File: config.mk
export PLATFORM = ihp-sg13g2
export DESIGN_NAME = rram_xbar_seq_flat
export DESIGN_NICKNAME = d
export VERILOG_FILES = /design/src/rtl/rram_xbar_seq_if.sv /design/src/rtl/rram_xbar_seq.sv /design/src/flat_wrapper.sv
export SDC_FILE = /design/constraint.sdc
export NUM_CORES = 1
export LEC_CHECK = 0
export ABC_CLOCK_PERIOD_IN_PS = 4100
export BUFFER_PORTS_ARGS = -buffer_cell sg13g2_buf_4
export CORE_MARGIN = 20
export CORE_UTILIZATION = 40
export CTS_CLUSTER_SIZE = 6
export DETAILED_ROUTE_END_ITERATION = 8
export PLACE_DENSITY = 0.61
export SLEW_MARGIN = 20
export SYNTH_ARGS = -nofsm -noshare
export SYNTH_HDL_FRONTEND = slang
export SYNTH_SLANG_ARGS = --single-unit
export TNS_END_PERCENT = 5
File: constraint.sdc
create_clock -name clk -period 4.1 [get_ports clk]
set_clock_uncertainty 0.1 [all_clocks]
set_input_delay 0.41 -clock clk [delete_from_list [all_inputs] [get_ports clk]]
set_output_delay 0.41 -clock clk [all_outputs]
set_load 0.05 [all_outputs]
File: src/rtl/rram_xbar_seq_if.sv
// Bus between the RRAM crossbar sequencer and its controller.
//   start, mode, abort : operation request / select / cancel (controller -> sequencer)
//   wdata[15:0]        : 4x4 weight matrix, row r in wdata[4r+3:4r]
//   xin[3:0]           : compute input vector
//   Dwl/Dsl/Dbl[3:0]   : word-, source-, bit-line enables to the cell array
//   Dset               : 1 = SET-level bit-line drive, 0 = read-level drive
//   busy, sample, done : status, analog-sum-valid strobe, completion pulse
interface rram_xbar_seq_if;
  logic        start;
  logic        mode;
  logic        abort;
  logic [15:0] wdata;
  logic [3:0]  xin;
  logic [3:0]  Dwl;
  logic [3:0]  Dsl;
  logic [3:0]  Dbl;
  logic        Dset;
  logic        busy;
  logic        sample;
  logic        done;

  modport master (
    output start, mode, abort, wdata, xin,
    input  Dwl, Dsl, Dbl, Dset, busy, sample, done
  );

  modport slave (
    input  start, mode, abort, wdata, xin,
    output Dwl, Dsl, Dbl, Dset, busy, sample, done
  );
endinterface

File: src/rtl/rram_xbar_seq.sv
// RRAM 4x4 crossbar sequencer.
// Program mode SETs the array one row at a time (pulse then all-zero gap per
// row); compute mode drives all word lines with the input vector on the bit
// lines, waits a settle time and strobes sample.
// Ports: clk, rst (async, active-high), bus (rram_xbar_seq_if.slave).
// Every output is a register loaded from the next-state decode, so the line
// drive for a state appears in the same cycle the state is entered.
module rram_xbar_seq #(
  parameter int PULSE_CYC  = 8,
  parameter int GAP_CYC    = 1,
  parameter int SETTLE_CYC = 4
) (
  input  logic            clk,
  input  logic            rst,
  rram_xbar_seq_if.slave  bus
);

  localparam logic [7:0] PULSE_LAST  = 8'(PULSE_CYC - 1);
  localparam logic [7:0] GAP_LAST    = 8'(GAP_CYC - 1);
  localparam logic [7:0] SETTLE_LAST = 8'(SETTLE_CYC - 1);

  typedef enum logic [2:0] {
    IDLE,
    PROG_PULSE,
    PROG_GAP,
    CMP_SETTLE,
    CMP_SAMPLE,
    DONE
  } state_t;

  state_t      state, state_n;
  logic [7:0]  cnt, cnt_n;
  logic [1:0]  row, row_n;
  logic [15:0] wlat, wlat_n;
  logic [3:0]  xlat, xlat_n;
  logic        mode_lat, mode_n;

  logic [3:0]  dwl_n, dsl_n, dbl_n;
  logic        dset_n, busy_n, sample_n, done_n;

  always_comb begin
    state_n  = state;
    cnt_n    = cnt + 8'd1;
    row_n    = row;
    wlat_n   = wlat;
    xlat_n   = xlat;
    mode_n   = mode_lat;

    case (state)
      IDLE: begin
        cnt_n = '0;
        // start together with abort is treated as no request
        if (bus.start && !bus.abort) begin
          wlat_n  = bus.wdata;
          xlat_n  = bus.xin;
          mode_n  = bus.mode;
          row_n   = '0;
          state_n = bus.mode ? CMP_SETTLE : PROG_PULSE;
        end
      end
      PROG_PULSE: begin
        if (cnt == PULSE_LAST) begin
          cnt_n   = '0;
          state_n = PROG_GAP;
        end
      end
      PROG_GAP: begin
        if (cnt == GAP_LAST) begin
          cnt_n = '0;
          if (row == 2'd3) begin
            state_n = DONE;
          end else begin
            row_n   = row + 2'd1;
            state_n = PROG_PULSE;
          end
        end
      end
      CMP_SETTLE: begin
        if (cnt == SETTLE_LAST) begin
          cnt_n   = '0;
          state_n = CMP_SAMPLE;
        end
      end
      CMP_SAMPLE: begin
        cnt_n   = '0;
        state_n = DONE;
      end
      DONE: begin
        cnt_n   = '0;
        state_n = IDLE;
      end
      default: begin
        cnt_n   = '0;
        state_n = IDLE;
      end
    endcase

    // abort wins over every other transition, including the DONE exit
    if (state != IDLE && bus.abort) begin
      state_n = IDLE;
      cnt_n   = '0;
      row_n   = '0;
    end

    // output decode from the state being entered
    dwl_n    = '0;
    dsl_n    = '0;
    dbl_n    = '0;
    dset_n   = 1'b0;
    busy_n   = (state_n != IDLE);
    sample_n = 1'b0;
    done_n   = 1'b0;
    case (state_n)
      PROG_PULSE: begin
        dwl_n  = 4'b0001 << row_n;
        dbl_n  = wlat_n[{row_n, 2'b00} +: 4];
        dset_n = 1'b1;
      end
      CMP_SETTLE: begin
        dwl_n = 4'hF;
        dbl_n = xlat_n;
      end
      CMP_SAMPLE: begin
        dwl_n    = 4'hF;
        dbl_n    = xlat_n;
        sample_n = 1'b1;
      end
      DONE: begin
        done_n = 1'b1;
      end
      default: ;
    endcase
  end

  always_ff @(posedge clk or posedge rst) begin
    if (rst) begin
      state      <= IDLE;
      cnt        <= '0;
      row        <= '0;
      wlat       <= '0;
      xlat       <= '0;
      mode_lat   <= 1'b0;
      bus.Dwl    <= '0;
      bus.Dsl    <= '0;
      bus.Dbl    <= '0;
      bus.Dset   <= 1'b0;
      bus.busy   <= 1'b0;
      bus.sample <= 1'b0;
      bus.done   <= 1'b0;
    end else begin
      state      <= state_n;
      cnt        <= cnt_n;
      row        <= row_n;
      wlat       <= wlat_n;
      xlat       <= xlat_n;
      mode_lat   <= mode_n;
      bus.Dwl    <= dwl_n;
      bus.Dsl    <= dsl_n;
      bus.Dbl    <= dbl_n;
      bus.Dset   <= dset_n;
      bus.busy   <= busy_n;
      bus.sample <= sample_n;
      bus.done   <= done_n;
    end
  end

endmodule

File: src/flat_wrapper.sv
// flat-port wrapper written by rule: the top's interface ports become plain ports
module rram_xbar_seq_flat 
#(
  parameter int PULSE_CYC  = 8,
  parameter int GAP_CYC    = 1,
  parameter int SETTLE_CYC = 4
)
  (clk, rst, bus_start, bus_mode, bus_abort, bus_wdata, bus_xin, bus_Dwl, bus_Dsl, bus_Dbl, bus_Dset, bus_busy, bus_sample, bus_done);
  rram_xbar_seq_if bus_i ();
  input  logic clk;
  input  logic rst;
  input wire logic [$bits(bus_i.start)-1:0] bus_start;
  input wire logic [$bits(bus_i.mode)-1:0] bus_mode;
  input wire logic [$bits(bus_i.abort)-1:0] bus_abort;
  input wire logic [$bits(bus_i.wdata)-1:0] bus_wdata;
  input wire logic [$bits(bus_i.xin)-1:0] bus_xin;
  output wire logic [$bits(bus_i.Dwl)-1:0] bus_Dwl;
  output wire logic [$bits(bus_i.Dsl)-1:0] bus_Dsl;
  output wire logic [$bits(bus_i.Dbl)-1:0] bus_Dbl;
  output wire logic [$bits(bus_i.Dset)-1:0] bus_Dset;
  output wire logic [$bits(bus_i.busy)-1:0] bus_busy;
  output wire logic [$bits(bus_i.sample)-1:0] bus_sample;
  output wire logic [$bits(bus_i.done)-1:0] bus_done;
  assign bus_i.start = bus_start;
  assign bus_i.mode = bus_mode;
  assign bus_i.abort = bus_abort;
  assign bus_i.wdata = bus_wdata;
  assign bus_i.xin = bus_xin;
  assign bus_Dwl = bus_i.Dwl;
  assign bus_Dsl = bus_i.Dsl;
  assign bus_Dbl = bus_i.Dbl;
  assign bus_Dset = bus_i.Dset;
  assign bus_busy = bus_i.busy;
  assign bus_sample = bus_i.sample;
  assign bus_done = bus_i.done;
  rram_xbar_seq #(.PULSE_CYC(PULSE_CYC), .GAP_CYC(GAP_CYC), .SETTLE_CYC(SETTLE_CYC)) u_core (.clk(clk), .rst(rst), .bus(bus_i));
endmodule
Word-level counts from Yosys, hierarchy flattened
Index checks and enable logic that the tools add are counted.
{"block": "classes", "order_cmp": 0, "n_eq_ne": 11, "muxes": 27, "reduce_logical": 8, "multipliers": 0, "div": 0, "n_shift": 2, "addsub": 2, "n_bitwise": 0}
{"cell": "$mux 16", "count": 2}
{"cell": "$mux 8", "count": 4}
{"cell": "$pmux 8 s3", "count": 1}
{"cell": "$mux 3", "count": 6}
{"cell": "$pmux 4 s2", "count": 2}
{"cell": "$shiftx 16x5->4", "count": 1}
{"cell": "$pmux 3 s5", "count": 1}
{"cell": "$mux 2", "count": 5}
{"cell": "$eq 3x2->1 const B", "count": 3}
{"cell": "$eq 3x3->1 const B", "count": 3}
{"cell": "$add 8x1->8 const B", "count": 1}
{"cell": "$eq 8x2->1 const B", "count": 1}
{"cell": "$eq 8x3->1 const B", "count": 1}
{"cell": "$logic_not 8->1", "count": 1}
{"cell": "$mux 4", "count": 2}
{"cell": "$eq 3x1->1 const B", "count": 2}
{"cell": "$reduce_bool 3->1", "count": 2}
{"cell": "$pmux 2 s2", "count": 1}
{"cell": "$shl 1x2->4 const A", "count": 1}
{"cell": "$logic_not 3->1", "count": 1}
{"cell": "$mux 1", "count": 3}
{"cell": "$add 2x1->2 const B", "count": 1}
{"cell": "$eq 2x2->1 const B", "count": 1}
{"cell": "$logic_and 1x1->1", "count": 2}
{"cell": "2 further kinds", "count": 2}
{"block": "word_totals", "output_inout_bits": 16, "mem_bits_rw": 0, "inputBits": 25, "word_cells": 61, "rom_bits": 0, "latchBits": 0, "n_memories": 0, "register_bits": 45}

Logic depth before layout (Yosys ltp)
Gate-level depths: netlist of the first run.
{"block": "logic_depth", "depth_word": 8, "mapped_depth": 8, "depth_no_buf": 6}

Worst setup path after synthesis of the first run
OpenSTA, ideal clock, no wires.
{"block": "synth_path", "kind": "input to register", "from": "in bus_abort", "to": "reg u_core.bus.Dbl[0] (netlist name)", "path_buffers": 1, "setup_slack_ns": 2.569, "cell_stages": 7, "arrival_time_ns": 1.309, "required_time_ns": 3.878, "cell_sequence": "or4_1 > nor2_1 > buf_2 > mux2_1 > a22oi_1 > and3_1 > o21ai_1"}
{"item": "start, declared", "line_no": "flat_wrapper.sv:14", "text": "input wire logic [$bits(bus_i.abort)-1:0] bus_abort;"}
{"item": "$logic_not 1->1", "line_no": "rram_xbar_seq.sv:53", "text": "if (bus.start && !bus.abort) begin"}
{"item": "$logic_and 1x1->1", "line_no": "rram_xbar_seq.sv:53"}
{"item": "$mux 16", "line_no": "rram_xbar_seq.sv:53"}
{"item": "$mux 16", "line_no": "rram_xbar_seq.sv:49", "text": "case (state)"}
{"item": "net u_core.wlat_n[0]", "line_no": "rram_xbar_seq.sv:34", "text": "logic [15:0] wlat, wlat_n;"}
{"item": "$shiftx 16x5->4", "line_no": "rram_xbar_seq.sv:116", "text": "dbl_n = wlat_n[{row_n, 2'b00} +: 4];"}
{"item": "$pmux 4 s2", "line_no": "rram_xbar_seq.sv:113", "text": "case (state_n)"}
{"item": "net u_core.dbl_n[0]", "line_no": "rram_xbar_seq.sv:38", "text": "logic [3:0] dwl_n, dsl_n, dbl_n;"}
The timed path passes the listed nets, and every way through them passes these cells.

Worst setup path in the final report of the first run
{"block": "layout_path", "from": "in bus_abort", "to": "reg u_core.bus.Dbl[3] (netlist name)"}
{"item": "$logic_not 1->1", "line_no": "rram_xbar_seq.sv:53"}
{"item": "$logic_and 1x1->1", "line_no": "rram_xbar_seq.sv:53"}
{"item": "$mux 16", "line_no": "rram_xbar_seq.sv:53"}
{"item": "$mux 16", "line_no": "rram_xbar_seq.sv:49"}
{"item": "net u_core.wlat_n[3]", "line_no": "rram_xbar_seq.sv:34"}
{"item": "$shiftx 16x5->4", "line_no": "rram_xbar_seq.sv:116"}
{"item": "$pmux 4 s2", "line_no": "rram_xbar_seq.sv:113"}
{"item": "net u_core.dbl_n[3]", "line_no": "rram_xbar_seq.sv:38"}
The timed path passes the listed nets, and every way through them passes these cells.

==> results of run 1 <==
## layout by cell type (no fill, tap or decap), types with 5 or more instances in the layout
cell / n
mux2_2: 5
a21oi_1: 8
a22oi_1: 8
nand3_1: 9
buf_1: 14
nand2b_1: 6
nand2_1: 11
buf_4: 45
and2_1: 11
inv_1: 15
dfrbpq_1: 45
nor2_1: 19
and3_1: 5
o21ai_1: 19
mux2_1: 17
## logic make-up after synthesis
group	after synthesis	synth area share (%)
compound gates	40	9.86
xor+xnor	6	2.14
buf+inv	25	4.24
flops	45	54.2
mux	22	10.0
other cells	1	0.179
simple gates	83	19.3
## synthesized netlist by cell type
| master | n | share of area [%] |
|---|---|---|
| inv_1 | 12 | 1.6 |
| mux2_1 | 17 | 7.6 |
| nor2_1 | 19 | 3.4 |
| buf_4 | 1 | 0.36 |
| tielo | 1 | 0.18 |
| dfrbpq_1 | 45 | 54 |
| nand3_1 | 9 | 2.0 |
| a21oi_2 | 2 | 0.71 |
| nand4_1 | 3 | 0.80 |
| nor4_2 | 2 | 1.1 |
| buf_2 | 3 | 0.67 |
| and2_1 | 11 | 2.5 |
| and4_1 | 1 | 0.36 |
| a21oi_1 | 8 | 1.8 |
| nand3b_1 | 3 | 0.94 |
| xor2_1 | 2 | 0.71 |
| nor4_1 | 3 | 0.80 |
| nor3_1 | 2 | 0.45 |
| nand2b_1 | 6 | 1.3 |
| nor2b_1 | 3 | 0.67 |
| nand2_1 | 11 | 2.0 |
| and3_1 | 5 | 1.6 |
| or4_1 | 2 | 0.71 |
| or2_1 | 2 | 0.45 |
| a22oi_1 | 8 | 2.1 |
| mux2_2 | 5 | 2.5 |
| a221oi_1 | 1 | 0.36 |
| a21o_1 | 2 | 0.63 |
| or3_1 | 1 | 0.31 |
| xnor2_1 | 4 | 1.4 |
| o21ai_1 | 19 | 4.2 |
| buf_1 | 9 | 1.6 |
## critical path: cells and delay by family
family,cells,cell delay [ns]
mux,1,0.23
simple gates,3,0.69
compound gates,2,0.14
buf+inv,2,0.38
## layout make-up
| class | count | area, um2 |
|---|---|---|
| multi-input cells | 151 | 1680 |
| fillers | 545 | 4730 |
| inverters | 12 | 65.3 |
| tie cells | 4 | 29.0 |
| clock buffers | 9 | 131 |
| flip-flops and latches | 45 | 2200 |
| clock inverters | 3 | 16.3 |
| repair buffers | 50 | 624 |
## worst max-delay path by stage
stage | to | start | slack [ns]
final | u_core.bus.Dbl[3]$_DFF_PP0_ | bus_abort | 2.25
after global routing | u_core.bus.Dwl[2]$_DFF_PP0_ | u_core.cnt[5]$_DFF_PP0_ | 2.09
after CTS | u_core.bus.Dbl[2]$_DFF_PP0_ | u_core.cnt[5]$_DFF_PP0_ | 2.24
after detailed placement | u_core.bus.Dbl[1]$_DFF_PP0_ | bus_abort | 2.01
after global placement | u_core.bus.Dbl[3]$_DFF_PP0_ | bus_abort | 2.09
after floorplan | u_core.bus.Dbl[0]$_DFF_PP0_ | bus_abort | 2.57
## per-stage QoR
stage          util [%]  hold WS (ns)  instances  power [mW]  area [um2]
6_report           50.1         0.226        274        1.41        4750
3_5_place_dp       48.6         0.213        262        1.24        4600
2_1_floorplan         -         0.199        225        1.12        4090
4_1_cts            50.1         0.229        274        1.42        4750
5_1_grt            50.1         0.233        274        1.47        4750
3_3_place_gp       48.6         0.212        262        1.24        4600
## power by group through the flow
| stage | registers [mW] | clock network [mW] | logic, mW |
|---|---|---|---|
| floorplan | 0.889 | 0 | 0.233 |
| global placement | 0.842 | 0 | 0.395 |
| detailed placement | 0.841 | 0 | 0.398 |
| CTS | 0.834 | 0.185 | 0.402 |
| global route | 0.841 | 0.200 | 0.433 |
| finish | 0.833 | 0.181 | 0.395 |
## layer usage
metal   up-vias  wire, um  track usage [%]
Metal3       14      3370             8.53
Metal5        -         0                0
Metal2      759      3880             13.3
Metal4        0        71                0
Metal1      901         -                -
## sequential cells by signal (all words and copies together) (netlist names)
| signal | cells |
|---|---|
| u_core.wlat | 16 |
| u_core.cnt | 8 |
| u_core.bus.Dbl | 4 |
| u_core.bus.Dwl | 4 |
| u_core.xlat | 4 |
| u_core.state | 3 |
| u_core.row | 2 |
| u_core.bus.Dset | 1 |
| u_core.bus.busy | 1 |
| u_core.bus.done | 1 |
| u_core.bus.sample | 1 |
==> run summary, run 1 <==
outcome - finished, final reports clean
Synth Instances - 222
Die Span Y - 141 um
via count - 1674
hold path cells - 1
aggregate global-route resource usage - 5.31%
Routed WL - 7.32 mm
Crit path largest cell delay - 0.33 ns
CTS Buf Count - 9
unrepaired setup endpoints after global routing - no
clk sinks - 45
vias per cell - 6.11
Synth Register Bits - 45
initial antenna violation count - 0
number of H-tree levels - 3
hold buffer count at CTS - 0
Worst slew margin - 84.2%
post-synthesis sequential area ratio - 54.2%
reg2reg start - u_core.cnt[5]$_DFF_PP0_
R2R setup slack - 2.29 ns
max cap viols - 0
# Post-CTS Setup Buffers - 0
later-pin clock latency in the skew report - 0.23 ns
root buffer cell - buf_4
mapped cell area - 4060 um2
Final WS setup - 2.25 ns
Crit Path Category - primary input to flip-flop
CP required - 4.11 ns
clock buffer depth - 2
post-CTS sizing - 0
proportion of layout cells with a drive suffix above 1 - 19.7%
Antenna diodes - 0
Final Slew Violations - 0
Final Hold Viols - 0
Final period util - 45.1%
Port Buffers - 36
post-DP HPWL - 5.63 mm
largest net degree at the start of global routing - 9
setup TNS - 0 ns
crit-path cells - buf_4 > or4_1 > nor2_1 > buf_1 > mux2_1 > a22oi_1 > and3_1 > o21ai_1
Internal Power - 1.06 mW
Hold WC Path Type - flip-flop to flip-flop
pwr/cell area - 296 nW/um2
vias in the first global route - 1757
standard-cell row count - 25
slowest stage cell on the critical path - nor2_1
average cell area after synthesis - 18.3 um2
final setup vio count - 0
GPL Wtd Cong - 0.503
Hold EP - u_core.xlat[1]$_DFF_PP0_
crit path DAT - 1.86 ns
Lkg Pwr - 320 nW
pins over their fanout limit - 0
DRT Pass-1 Iters - 4
Hold Crit Start - u_core.xlat[1]$_DFF_PP0_
violation count after the first detailed-routing iteration - 64
Psw - 351 uW
DRC - 0
Ys Warns - 1
Place WS - 2.01 ns
Crit. End Element - flip-flop
crit path launch type - primary input
core area - 9480 um2
crit path time final - 1.85 ns
Flop pwr share - 59.1%
maximum fanout along the worst path - 8
first-pass GRT wire length - 11.4 mm
die area - 19800 um2
peak supply drop - 2270 uV
Post-DRT Antenna Nets - 0
Routed WL per cell - 26.7 um
CTS tree - done
worst reg2reg path endpoint - u_core.bus.Dbl[2]$_DFF_PP0_
switching share of total power - 25.0%
Worst-path clk slew - 0.05 ns
Clock Power Share - 12.8%
die width - 141 um
Netlist cell types - 32
maximum clock rate - 0.541 GHz
initial core utilization - 42.9%
Final nets - 298
GRT Residual Overflow - 0
number of well taps - 0
worst reg2reg path depth - 7
Area Growth Syn to Fin - 16.9%
Ports - 41
Comb power frac - 28.0%
Worst Tran Pin Value - 0.396 ns
(Power assumes the default switching activity.)
==> run 2: changes to the inputs <==
ABC_CLOCK_PERIOD_IN_PS = 1700   (was 4100)
PLACE_DENSITY = 0.63   (was 0.61)
clock period = 1.7 ns   (was 4.1 ns; I/O delays follow)
==> run 2 against run 1 <==
Effect of this change: die area is the same; final cell count is 4.4% higher; core utilization up 1.2 points; flip-flop and latch count unchanged; critical path depth shrank 1; via count is 3.5% higher; routed wire length increased by 4.9%; combinational power rose by 150%; critical path type is now flip-flop to flip-flop; critical endpoint is now u_core.bus.Dbl[1]$_DFF_PP0_.
==> run summary, run 2 (synthesis results as in run 1) <==
Routed WL - 7.68 mm (was 7.32 mm)
CTS Buf Count - 9 (unchanged)
pwr/cell area - 704 nW/um2 (was 296 nW/um2)
clock buffer depth - 2 (unchanged)
Post-DRT Antenna Nets - 0 (unchanged)
Psw - 852 uW (was 351 uW)
Antenna diodes - 0 (unchanged)
Final Hold Viols - 0 (unchanged)
crit path launch type - flip-flop (was primary input)
Final nets - 310 (was 298)
largest registers - u_core.wlat (16), u_core.cnt (8) (unchanged)
DRT Pass-1 Iters - 4 (unchanged)
GPL Wtd Cong - 0.487 (was 0.503)
final core area utilization - 51.3% (was 50.1%)
Largest Register - u_core.wlat (unchanged)
commonest cells after routing, fill and taps aside - 46 x buf_4, 45 x dfrbpq_1, 19 x nor2_1, 19 x o21ai_1, 18 x buf_1 (was 45 x buf_4, 45 x dfrbpq_1, 19 x nor2_1, 19 x o21ai_1, 17 x mux2_1)
Worst slew margin - 89.4% (was 84.2%)
via count - 1733 (was 1674)
crit path time final - 1.60 ns
fin area - 4860 um2 (was 4750 um2)
non-filler instance count after layout - 286 (was 274)
final setup vio count - 0 (unchanged)
max reg flops - 16 (unchanged)
Hold WC Path Type - primary input to flip-flop (was flip-flop to flip-flop)
CP required - 1.71 ns (was 4.11 ns)
Place WS - 0.0847 ns (was 2.01 ns)
die area - 19800 um2 (unchanged)
R2R setup slack - 0.10 ns (was 2.29 ns)
maximum clock rate - 0.626 GHz
Port Buffers - 36 (unchanged)
largest net degree at the start of global routing - 9 (unchanged)
Worst-path clk slew - 0.04 ns (was 0.05 ns)
Lkg Pwr - 312 nW (was 320 nW)
# Post-CTS Setup Buffers - 0 (unchanged)
unrepaired setup endpoints after global routing - no (unchanged)
Worst Tran Pin Value - 0.265 ns (was 0.396 ns)
Cells after DPL - 273 (was 262)
crit path DAT - 1.60 ns (was 1.86 ns)
Die Span Y - 141 um (unchanged)
post-DP HPWL - 6.04 mm (was 5.63 mm)
maximum fanout along the worst path - 8 (unchanged)
area of the multi-input gates - 1680 um2 (unchanged)
Final WS setup - 0.102 ns (was 2.25 ns)
proportion of layout cells with a drive suffix above 1 - 21.3% (was 19.7%)
core area - 9480 um2 (unchanged)
vias per cell - 6.06 (was 6.11)
FILL cells - 561 (was 545)
vias in the first global route - 1863 (was 1757)
number of well taps - 0 (unchanged)
setup TNS - 0 ns (unchanged)
GRT Residual Overflow - 0 (unchanged)
Clock Power Share - 12.6% (was 12.8%)
Internal Power - 2.57 mW (was 1.06 mW)
Final Slew Violations - 0 (unchanged)
aggregate global-route resource usage - 5.56% (was 5.31%)
switching share of total power - 24.9% (was 25.0%)
Crit Path Category - flip-flop to flip-flop (was primary input to flip-flop)
CTS tree - done (unchanged)
root buffer cell - buf_4 (unchanged)
max cap viols - 0 (unchanged)
first-pass GRT wire length - 12.0 mm (was 11.4 mm)
Final period util - 94.0%
peak supply drop - 6570 uV (was 2270 uV)
Routed WL per cell - 26.8 um (was 26.7 um)
Flop pwr share - 58.9% (was 59.1%)
pins over their fanout limit - 0 (unchanged)
commonest non-fill, non-tap cell in the layout - buf_4
Ports - 41 (unchanged)
violation count after the first detailed-routing iteration - 56 (was 64)
Crit. End Element - flip-flop (unchanged)
Comb power frac - 28.5% (was 28.0%)
DRC - 0 (unchanged)
standard-cell row count - 25 (unchanged)
clk sinks - 45 (unchanged)
die width - 141 um (unchanged)
later-pin clock latency in the skew report - 0.23 ns (about the same)
outcome - finished, final reports clean (unchanged)
DP Area - 4700 um2 (was 4600 um2)
register area - 2200 um2 (unchanged)
initial core utilization - 42.9% (unchanged)
Area Growth Syn to Fin - 19.7% (was 16.9%)
number of H-tree levels - 3 (unchanged)
initial antenna violation count - 0 (unchanged)
## run 2: repair_timing
item / in CTS / in global routing
setup endpoints to repair: 0 / 3
hold buffers: 1 / 0
hold endpoints to repair: 1 / 0
gates resized for setup: 0 / 1
## run 2: stage by stage
stage,hold WS (ns),power (mW)
2_1_floorplan,0.131,2.71
3_3_place_gp,0.211,3.01
3_5_place_dp,0.213,3.01
4_1_cts,0.0339,3.45
5_1_grt,0.0280,3.59
6_report,0.0464,3.42
## run 2: final timing paths
path,to,depth (start not counted),from
hold / removal,u_core.wlat[3]$_DFF_PP0_,2,bus_wdata[3]
setup / recovery,u_core.bus.Dbl[1]$_DFF_PP0_,7,u_core.state[1]$_DFF_PP0_
min in group asynchronous,u_core.cnt[0]$_DFF_PP0_,2,rst
setup reg to reg,u_core.bus.Dbl[1]$_DFF_PP0_,7,u_core.state[1]$_DFF_PP0_
max in group asynchronous,u_core.bus.Dset$_DFF_PP0_,4,rst
hold reg to reg,u_core.wlat[15]$_DFF_PP0_,1,u_core.wlat[15]$_DFF_PP0_
## run 2: critical path: stages, from the launching register on
cell and delay [ns]:
dfrbpq_1 0.21, or4_1 0.25, nor2_1 0.24, buf_4 0.21
mux2_1 0.18, a22oi_1 0.09, and3_1 0.13, o21ai_1 0.06
## run 2: power groups by stage
stage	combinational (mW)	sequential (mW)	clock, mW
floorplan	0.563	2.15	0
global placement	0.973	2.03	0
detailed placement	0.979	2.03	0
CTS	0.986	2.02	0.443
global route	1.07	2.04	0.479
finish	0.977	2.02	0.430
## run 2: cell type report
class | count | share of cell area [%]
timing repair buffer | 62 | 15.2
multi-input combinational | 151 | 34.5
sequential | 45 | 45.3
inverter | 12 | 1.34
tie | 4 | 0.597
clock inverter | 3 | 0.336
clock buffer | 9 | 2.69
## run 2: layer usage
| metal | vias to the layer above | wire length [um] | GRT usage [%] |
|---|---|---|---|
| Metal1 | 925 | - | - |
| Metal5 | - | 0 | 0 |
| Metal2 | 781 | 4160 | 14.3 |
| Metal4 | 0 | 155 | 0.0712 |
| Metal3 | 27 | 3360 | 8.58 |
==> run 3: changes to the inputs <==
ABC_AREA = 1   (was not set)
CORE_MARGIN = 25   (was 20)
PLACE_DENSITY = 0.64   (was 0.63)
==> run 3 against run 2 <==
Effect of this change: critical path depth grew 8; worst setup slack gained 0.0063 ns; combinational power grew 12%; via count shrank 5.4%; count of clock-buffer cells in the layout is the same; critical endpoint is now u_core.bus.Dwl[1]$_DFF_PP0_; critical path type unchanged; register-to-register slack is essentially flat; highest routed layer unchanged; final cell count grew 7.3%.
==> run summary, run 3 <==
peak supply drop - 5960 uV (was 6570 uV)
Port Buffers - 36 (unchanged)
Ports - 41 (unchanged)
Clock Power Share - 12.3% (was 12.6%)
Psw - 913 uW (was 852 uW)
dominant cell type by area after synthesis - dfrbpq_1 (unchanged)
non-filler instance count after layout - 307 (was 286)
Ys Warns - 1 (unchanged)
GRT Residual Overflow - 0 (unchanged)
max cap viols - 0 (unchanged)
Final nets - 331 (was 310)
pwr/cell area - 738 nW/um2 (was 704 nW/um2)
Synth Register Bits - 45 (unchanged)
Hold WC Path Type - primary input to flip-flop (unchanged)
Routed WL per cell - 22.8 um (was 26.8 um)
maximum clock rate - 0.628 GHz (was 0.626 GHz)
crit-path cells - nor2_2 > inv_2 > nor2_2 > nand3_1 > buf_1 > nand2b_2 > a21oi_2 > nand2_2 > nor2b_2 > nor2_2 > inv_2 > nor3_2 > buf_8 > nand3b_1 > nand2_1 (was or4_1 > nor2_1 > buf_4 > mux2_1 > a22oi_1 > and3_1 > o21ai_1)
commonest cells after routing, fill and taps aside - 47 x buf_4, 45 x dfrbpq_1, 35 x nand2_1, 28 x inv_1, 24 x nor2_1 (was 46 x buf_4, 45 x dfrbpq_1, 19 x nor2_1, 19 x o21ai_1, 18 x buf_1)
Top FF cell, synth - dfrbpq_1 (unchanged)
DRC - 0 (unchanged)
Cells after DPL - 288 (was 273)
via count - 1640 (was 1733)
CTS Buf Count - 9 (unchanged)
Synth Instances - 237 (was 222)
die width - 149 um (was 141 um)
Final Slew Violations - 0 (unchanged)
crit path DAT - 1.61 ns (was 1.60 ns)
proportion of layout cells with a drive suffix above 1 - 24.1% (was 21.3%)
post-DP HPWL - 5.56 mm (was 6.04 mm)
max reg flops - 16 (unchanged)
final setup vio count - 0 (unchanged)
top cells by instance count after synthesis - 45 x dfrbpq_1, 36 x nand2_1, 26 x inv_1, 24 x nor2_1, 15 x nor3_1 (was 45 x dfrbpq_1, 19 x nor2_1, 19 x o21ai_1, 17 x mux2_1, 12 x inv_1)
Crit Path Category - flip-flop to flip-flop (unchanged)
CTS tree - done (unchanged)
Crit. End Element - flip-flop (unchanged)
core area - 9300 um2 (was 9480 um2)
die area - 22200 um2 (was 19800 um2)
CP required - 1.71 ns (about the same)
Worst Tran Pin Value - 0.229 ns (was 0.265 ns)
mapped cell area - 3920 um2 (was 4060 um2)
Worst-path clk slew - 0.05 ns (was 0.04 ns)
Area Growth Syn to Fin - 21.6% (was 19.7%)
Worst slew margin - 90.9% (was 89.4%)
number of H-tree levels - 3 (unchanged)
average cell area after synthesis - 16.5 um2 (was 18.3 um2)
initial core utilization - 42.2% (was 42.9%)
top cell type's share of synthesized area - 56.2% (was 54.2%)
Final Hold Viols - 0 (unchanged)
Largest Register - u_core.wlat (unchanged)
Antenna diodes - 0 (unchanged)
DRT Pass-1 Iters - 4 (unchanged)
switching share of total power - 25.9% (was 24.9%)
GPL Wtd Cong - 0.485 (was 0.487)
Lkg Pwr - 306 nW (was 312 nW)
post-synthesis sequential area ratio - 56.2% (was 54.2%)
number of well taps - 0 (unchanged)
clk sinks - 45 (unchanged)
vias in the first global route - 1755 (was 1863)
outcome - finished, final reports clean (unchanged)
Crit path largest cell delay - 0.22 ns (was 0.25 ns)
maximum fanout along the worst path - 8 (unchanged)
initial antenna violation count - 0 (unchanged)
largest net degree at the start of global routing - 9 (unchanged)
top post-synthesis cells by area - dfrbpq_1 56%, nand2_1 6.7%, mux2_1 5.6%, nor2_1 4.4%, inv_1 3.6% (was dfrbpq_1 54%, mux2_1 7.6%, o21ai_1 4.2%, nor2_1 3.4%, mux2_2 2.5%)
aggregate global-route resource usage - 4.61% (was 5.56%)
Flop pwr share - 56.7% (was 58.9%)
final hold slack - 0.0384 ns (was 0.0464 ns)
slowest stage cell on the critical path - nand3_1 (was or4_1)
Crit path top cell by count - nor2_2
crit path launch type - flip-flop (unchanged)
Final period util - 93.6% (was 94.0%)
pins over their fanout limit - 0 (unchanged)
most numerous cell in the Yosys netlist - dfrbpq_1 (unchanged)
commonest non-fill, non-tap cell in the layout - buf_4 (unchanged)
later-pin clock latency in the skew report - 0.23 ns (about the same)
vias per cell - 5.34 (was 6.06)
largest registers - u_core.wlat (16), u_core.cnt (8) (unchanged)
Internal Power - 2.60 mW (was 2.57 mW)
Comb power frac - 31.1% (was 28.5%)
clock buffer depth - 2 (unchanged)
hold buffer count at CTS - 0 (was 1)
Routed WL - 6.99 mm (was 7.68 mm)
crit path time final - 1.59 ns (was 1.60 ns)
Die Span Y - 149 um (was 141 um)
root buffer cell - buf_4 (unchanged)
Post-DRT Antenna Nets - 0 (unchanged)
Netlist cell types - 25 (was 32)
first-pass GRT wire length - 11.0 mm (was 12.0 mm)
violation count after the first detailed-routing iteration - 94 (was 56)
standard-cell row count - 25 (unchanged)
==> run 3: path summary, 6_finish.rpt <==
path,from,end,slack [ns],cells after the start
max,u_core.state[1]$_DFF_PP0_,u_core.bus.Dwl[1]$_DFF_PP0_,0.11,15
min,bus_wdata[3],u_core.wlat[3]$_DFF_PP0_,0.04,2
max reg2reg,u_core.state[1]$_DFF_PP0_,u_core.bus.Dwl[1]$_DFF_PP0_,0.11,15
min reg2reg,u_core.cnt[3]$_DFF_PP0_,u_core.cnt[3]$_DFF_PP0_,0.21,2
max in group asynchronous,rst,u_core.wlat[2]$_DFF_PP0_,0.86,4
min in group asynchronous,rst,u_core.cnt[5]$_DFF_PP0_,0.20,2
==> run 3: what timing repair did <==
| item | 4_1_cts | 5_1_grt |
|---|---|---|
| resized for setup | 0 | 5 |
| setup endpoints to repair | 0 | 8 |
| setup buffers | 0 | 7 |
==> run 3: layout make-up <==
class                      instances  area (um2)
clock inverter                     3        16.3
fill                             562        4530
multi-input combinational        152        1460
tie                                4        29.0
timing repair buffer              62         746
inverter                          32         187
clock buffer                       9         131
sequential                        45        2200
==> run 3: power by group through the flow <==
stage / logic (mW) / clock network, mW / registers, mW
finish: 1.09 / 0.432 / 1.99
global route: 1.21 / 0.498 / 2.02
CTS: 1.05 / 0.450 / 2.00
detailed placement: 1.04 / 0 / 2.01
global placement: 1.04 / 0 / 2.01
floorplan: 0.623 / 0 / 2.13
==> run 3: per-layer routing <==
layer	GRT usage (%)	vias to the layer above	routed length, um
Metal2	11.7	708	3820
Metal1	-	916	-
Metal5	0	-	0
Metal4	0	0	133
Metal3	7.23	16	3040
==> run 3: cells by family (layout without fill, tap and decap cells) <==
group | count (synthesis) | in the layout | synth area share [%]
and+or+nand+nor | 126 | 126 | 28.0
DFF | 45 | 45 | 56.2
buffers and inverters | 39 | 106 | 6.57
AOI/OAI and AO/OA | 14 | 14 | 3.52
muxes | 12 | 12 | 5.55
other | 1 | 4 | 0.185
==> run 3: critical path, delay by kind of cell (launching register included) <==
kind            cells  cell delay [ns]
buf+inv             4             0.34
compound gates      1             0.03
simple gates       10             0.80
flops               1             0.20
==> run 3: stage by stage <==
| step | total power, mW | util, % | TNS, ns | setup slack, ns | instance area [um2] |
|---|---|---|---|---|---|
| finish | 3.52 | 51.3 | 0 | 0.108 | 4770 |
| global route | 3.73 | 51.3 | -0.149 | -0.0407 | 4770 |
| CTS | 3.49 | 50.4 | 0 | 0.114 | 4690 |
| detailed placement | 3.06 | 48.8 | 0 | 0.127 | 4540 |
| global placement | 3.06 | 48.8 | 0 | 0.122 | 4540 |
| floorplan | 2.75 | - | 0 | 0.362 | 3940 |
